<file path="config.mk">
export PLATFORM = ihp-sg13g2
export DESIGN_NAME = outfifo_sc
export DESIGN_NICKNAME = d
export VERILOG_FILES = /design/src/rtl/outfifo_sc.sv
export SDC_FILE = /design/constraint.sdc
export NUM_CORES = 2
export LEC_CHECK = 0
export ABC_AREA = 1
export BUFFER_PORTS_ARGS = -buffer_cell sg13g2_buf_2
export CAP_MARGIN = 15
export CORE_MARGIN = 20
export CORE_UTILIZATION = 62
export DETAILED_ROUTE_END_ITERATION = 10
export GPL_ROUTABILITY_DRIVEN = 0
export PLACE_DENSITY_LB_ADDON = 0.25
export REMOVE_ABC_BUFFERS = 1
export SLEW_MARGIN = 20
export SYNTH_ARGS = -nofsm -noshare
export SYNTH_HDL_FRONTEND = slang
export SYNTH_SLANG_ARGS = --single-unit
</file>
<file path="constraint.sdc">
create_clock -name clk -period 1.9 [get_ports clk]
set_clock_uncertainty 0.15 [all_clocks]
set_input_delay 0.57 -clock clk [delete_from_list [all_inputs] [get_ports clk]]
set_output_delay 0.57 -clock clk [all_outputs]
set_load 0.1 [all_outputs]
</file>
<file path="src/rtl/outfifo_sc.sv">
// outfifo_sc: single-clock output FIFO with a DAQ-MSB/track-valid write filter and an occupancy threshold flag.
// Optional saturating drop counter, built only when OUTFIFO_DROP_CNT_EN is defined.
module outfifo_sc #(
    parameter int DW          = 50,
    parameter int AW          = 6,
    parameter int DAQ_MSB_BIT = 27,
    parameter int VALID_BIT   = 39,
    parameter int NOSPACE_THR = 2**(AW-1)
) (
    input  logic          clk,
    input  logic          rstn,
    input  logic [DW-1:0] din,
    input  logic          wren,
    input  logic          rden,
    input  logic          trig_info_en,
    output logic [DW-1:0] dout,
    output logic          empty,
    output logic          full,
    output logic [AW:0]   count,
    output logic          no_space_for_daq,
    output logic          overflow,
    output logic [15:0]   drop_cnt
);

    localparam int          DEPTH     = 2**AW;
    localparam logic [AW:0] C_DEPTH   = (AW+1)'(DEPTH);
    localparam logic [AW:0] C_THR     = (AW+1)'(NOSPACE_THR);
    localparam logic [AW:0] C_CNT_ONE = (AW+1)'(1);
    localparam logic [AW-1:0] C_PTR_ONE = AW'(1);

    logic [DW-1:0] r_mem [DEPTH];
    logic [AW-1:0] r_wr_ptr;
    logic [AW-1:0] r_rd_ptr;
    logic [AW:0]   r_count;
    logic          r_empty;
    logic          r_full;
    logic          r_nospace;
    logic          r_overflow;
    logic [DW-1:0] r_dout;

    logic          w_accept;
    logic          w_wr;
    logic          w_rd;
    logic          w_ovf_evt;
    logic [AW:0]   w_count_nxt;

    // Words with DAQ-MSB set carry track info; they pass only when valid and enabled.
    assign w_accept  = wren && (!din[DAQ_MSB_BIT] || (din[VALID_BIT] && trig_info_en));
    assign w_rd      = rden && !r_empty;
    assign w_wr      = w_accept && (!r_full || rden);
    assign w_ovf_evt = w_accept && r_full && !rden;

    always_comb begin
        w_count_nxt = r_count;
        if (w_wr && !w_rd) begin
            w_count_nxt = r_count + C_CNT_ONE;
        end else if (w_rd && !w_wr) begin
            w_count_nxt = r_count - C_CNT_ONE;
        end
    end

    // Storage has no reset; after reset the pointers make old contents unreachable.
    always_ff @(posedge clk) begin
        if (w_wr) begin
            r_mem[r_wr_ptr] <= din;
        end
    end

    always_ff @(posedge clk or negedge rstn) begin
        if (!rstn) begin
            r_wr_ptr   <= '0;
            r_rd_ptr   <= '0;
            r_count    <= '0;
            r_empty    <= 1'b1;
            r_full     <= 1'b0;
            r_nospace  <= 1'b0;
            r_overflow <= 1'b0;
            r_dout     <= '0;
        end else begin
            if (w_wr) begin
                r_wr_ptr <= r_wr_ptr + C_PTR_ONE;
            end
            if (w_rd) begin
                r_rd_ptr <= r_rd_ptr + C_PTR_ONE;
                r_dout   <= r_mem[r_rd_ptr];
            end
            if (w_ovf_evt) begin
                r_overflow <= 1'b1;
            end
            r_count   <= w_count_nxt;
            r_empty   <= (w_count_nxt == '0);
            r_full    <= (w_count_nxt == C_DEPTH);
            r_nospace <= (w_count_nxt >= C_THR);
        end
    end

`ifdef OUTFIFO_DROP_CNT_EN
    logic [15:0] r_drop_cnt;

    always_ff @(posedge clk or negedge rstn) begin
        if (!rstn) begin
            r_drop_cnt <= '0;
        end else if (w_ovf_evt && (r_drop_cnt != 16'hFFFF)) begin
            r_drop_cnt <= r_drop_cnt + 16'd1;
        end
    end

    assign drop_cnt = r_drop_cnt;
`else
    assign drop_cnt = 16'h0000;
`endif

    assign dout             = r_dout;
    assign empty            = r_empty;
    assign full             = r_full;
    assign count            = r_count;
    assign no_space_for_daq = r_nospace;
    assign overflow         = r_overflow;

endmodule
</file>
==> results.cfg <==
[outcome]
outcome = finished, violations left
violations = fanout limit, setup timing

[logic_synthesis]
synthesis.area_mm2 = 0.297
synthDistinctLibCells = 28
synth_top_area_share_pct = 54.0
syn-instance-count = 18500
ys_seq_area_share_pct = 54.0
yosysMostFrequentCell = nand2_1
synth_common_cells = nand2_1 (5,042), o21ai_1 (3,321), dfrbpq_1 (3,273)
ys_warn_count = 1
synthFlopType = dfrbpq_1
yosysTopAreaCell = dfrbpq_1
syn_avg_cell_area_um2 = 16.0
ys_ff_latch = 3273
synth_area_leaders = dfrbpq_1 (54%), nand2_1 (12%), o21ai_1 (10%)

[die]
coreArea_mm2 = 0.476
rows = 182
die_x_um = 732
dieArea_mm2 = 0.536
start_util_pct = 62.4
pin_count = 132
taps = 0
die_y_um = 732

[clock_network]
clock_path_buffers = 4
worstSkewPairLatency_ps = 490
cts_root_buffer = buf_16
clk_pin_slew_worst_paths_ps = 20
cts_inserted_buffers = 491
cts_tree = built
numClockSinks = 3273
htree_levels = 6

[drt]
routed_wl_um = 796000
routedWlPerCell_um = 33.1
drt_pre_antenna_iters = 5
vias = 150000
drc = 0
ant_nets = 0
viasPerCell = 6.25
dr.first_iter.drc_count = 12800

[sta]
tns_ps = -470
drv_slew = 0
setup_slack_ps = -94.5
relSlewSlack_pct = 80.9
finalCriticalPeriod_ps = 1990
fin_crit_sh_pct = 105
setup_viol_count_final = 16
worstMarginPinSlew_ps = 479
fmax_mhz = 501
rsz0062_at_grt = true
hold_viol_final = 0
drv_fanout = 2
fin_hold_ws_ps = 133

[grt]
gr-total-overflow = 0
track_usage_pct = 18.2
grt_pass1_wl_um = 1140000
grt_max_degree = 17
grt_pass1_vias = 141000
antenna_found_initial = 5

[finish]
multi_input_area_mm2 = 0.108
area_growth_pct = 25.7
stdcell_count = 24000
drive_above_1_share_pct = 13.7
layout.nets = 24100
register_area_mm2 = 0.160
design_area_mm2 = 0.373
n_fill_cell = 18400

[critical_path]
reg2reg_to = dout[1]$_DFFE_PN0P_
critPathMaxStageDelay_ps = 210
r2r_setup_slack_ps = -90
r2r_start = r_rd_ptr[0]$_DFFE_PN0P_
start_kind = register
cp-end-kind = register
worstPathRequired_ps = 2120
cp_common_cell = nand3_1
worstPathCellList = buf_16 > buf_1 > buf_2 > buf_2 > nand3_1 > nand2_1 > nor2b_1 > nand2_1 > nand3_1 > nand3_1 > nand3_1 > nand2_2 > nand2_2 > nand2_1
critical_path_class = register to register
arrival_ps = 2210
path_max_fanout = 8
reg2reg_depth = 14
cpMaxStageDelayCell = dfrbpq_2

[placed_design]
port_buffers = 115
hpwl_um = 592000
dp_slack_ps = -693
dp.cells = 23400
place_area_mm2 = 0.344

[pwr]
power_leakage_nw = 9500
power_density_mw_per_mm2 = 725
vdd_drop_max_mv = 21.0

[worst_hold_path]
hold_end = r_mem[32][43]$_DFFE_PP_
hp-class = register to register
whs_path_depth = 2
hp-start = r_mem[32][43]$_DFFE_PP_

[run]
drv_cap = 0
==> metrics by stage <==
stage	power, mW	utilization (%)
final	270	78.4
after global routing	279	78.4
after CTS	264	77.7
after detailed placement	200	72.2
after global placement	197	72.2
after floorplan	158	-
==> power by group <==
part	internal [mW]	switching [mW]	total, mW
Combinational	33.8	46.7	80.5
Sequential	120	7.42	128
Clock	40.5	21.5	62.0
Total	195	75.6	270
==> flip-flops by register name, summed over array words and instances (netlist names) <==
signal	flops
r_rd_ptr	6
full	1
r_wr_ptr	6
dout	50
count	7
empty	1
no_space_for_daq	1
overflow	1
r_mem	3200
==> layer usage <==
metal / global-route usage, % / routed length, µm
Metal5: 0.0418 / 2240
Metal4: 2.12 / 77100
Metal3: 29.6 / 352000
Metal2: 42.2 / 364000
==> what timing repair did <==
| item | in CTS | in global routing |
|---|---|---|
| endpoints found under the setup margin | 215 | 646 |
| setup buffers | 28 | 49 |
| pin swaps | 74 | 200 |
| endpoints found under the hold margin | 2 | 0 |
| resized for setup | 299 | 418 |
| hold buffers | 1 | 0 |
| gates cloned | 0 | 0 |
==> worst max path at each step <==
stage | start | to | cells after the start
floorplan | r_rd_ptr[0]$_DFFE_PN0P_ | dout[35]$_DFFE_PN0P_ | 11
global route | r_rd_ptr[0]$_DFFE_PN0P_ | dout[26]$_DFFE_PN0P_ | 16
detailed placement | din[39] | r_mem[50][31]$_DFFE_PP_ | 12
global placement | trig_info_en | r_mem[4][25]$_DFFE_PP_ | 11
finish | r_rd_ptr[0]$_DFFE_PN0P_ | dout[1]$_DFFE_PN0P_ | 14
CTS | r_rd_ptr[0]$_DFFE_PN0P_ | dout[22]$_DFFE_PN0P_ | 16
==> critical path: cells and delay by family (launching register included) <==
| kind | cells | cell delay (ps) |
|---|---|---|
| buf+inv | 4 | 620 |
| flops | 1 | 210 |
| simple gates | 10 | 880 |
==> layout make-up <==
type | instances | share of cell area [%]
sequential | 3273 | 43.0
clock inverter | 1 | 0.00146
clock buffer | 530 | 6.44
timing repair buffer | 3595 | 14.5
inverter | 588 | 0.872
multi-input combinational | 12800 | 28.9
antenna | 3 | 0.00438
tie | 3216 | 6.26
==> logic make-up (layout without fill, tap and decap cells) <==
| family | after synthesis | after routing | synth area share (%) |
|---|---|---|---|
| simple gates | 8701 | 8701 | 23.3 |
| flops | 3273 | 3273 | 54.0 |
| xor+xnor | 13 | 13 | 0.0636 |
| buf+inv | 2434 | 4714 | 9.97 |
| compound gates | 4126 | 4126 | 12.6 |
| other cells | 2 | 3219 | 0.00489 |
==> cell usage in the layout, fill, tap and decap left out, types with 3 or more instances in the layout <==
cell type,n
buf_2,795
nor2b_2,18
a21oi_1,745
nor2_2,26
buf_1,1156
nor2_1,380
and2_1,5
tiehi,3200
xnor2_1,11
dfrbpq_2,4
nor3_1,33
buf_16,781
nand2_2,214
nand2_1,4879
antennanp,3
buf_4,614
nand2b_2,3
inv_1,584
nand2b_1,950
o21ai_1,3321
a21oi_2,38
buf_8,778
nand3_1,1886
dfrbpq_1,3269
a22oi_1,21
nor3_2,7
tielo,16
nor2b_1,299
Power figures use the tool's default switching activity.
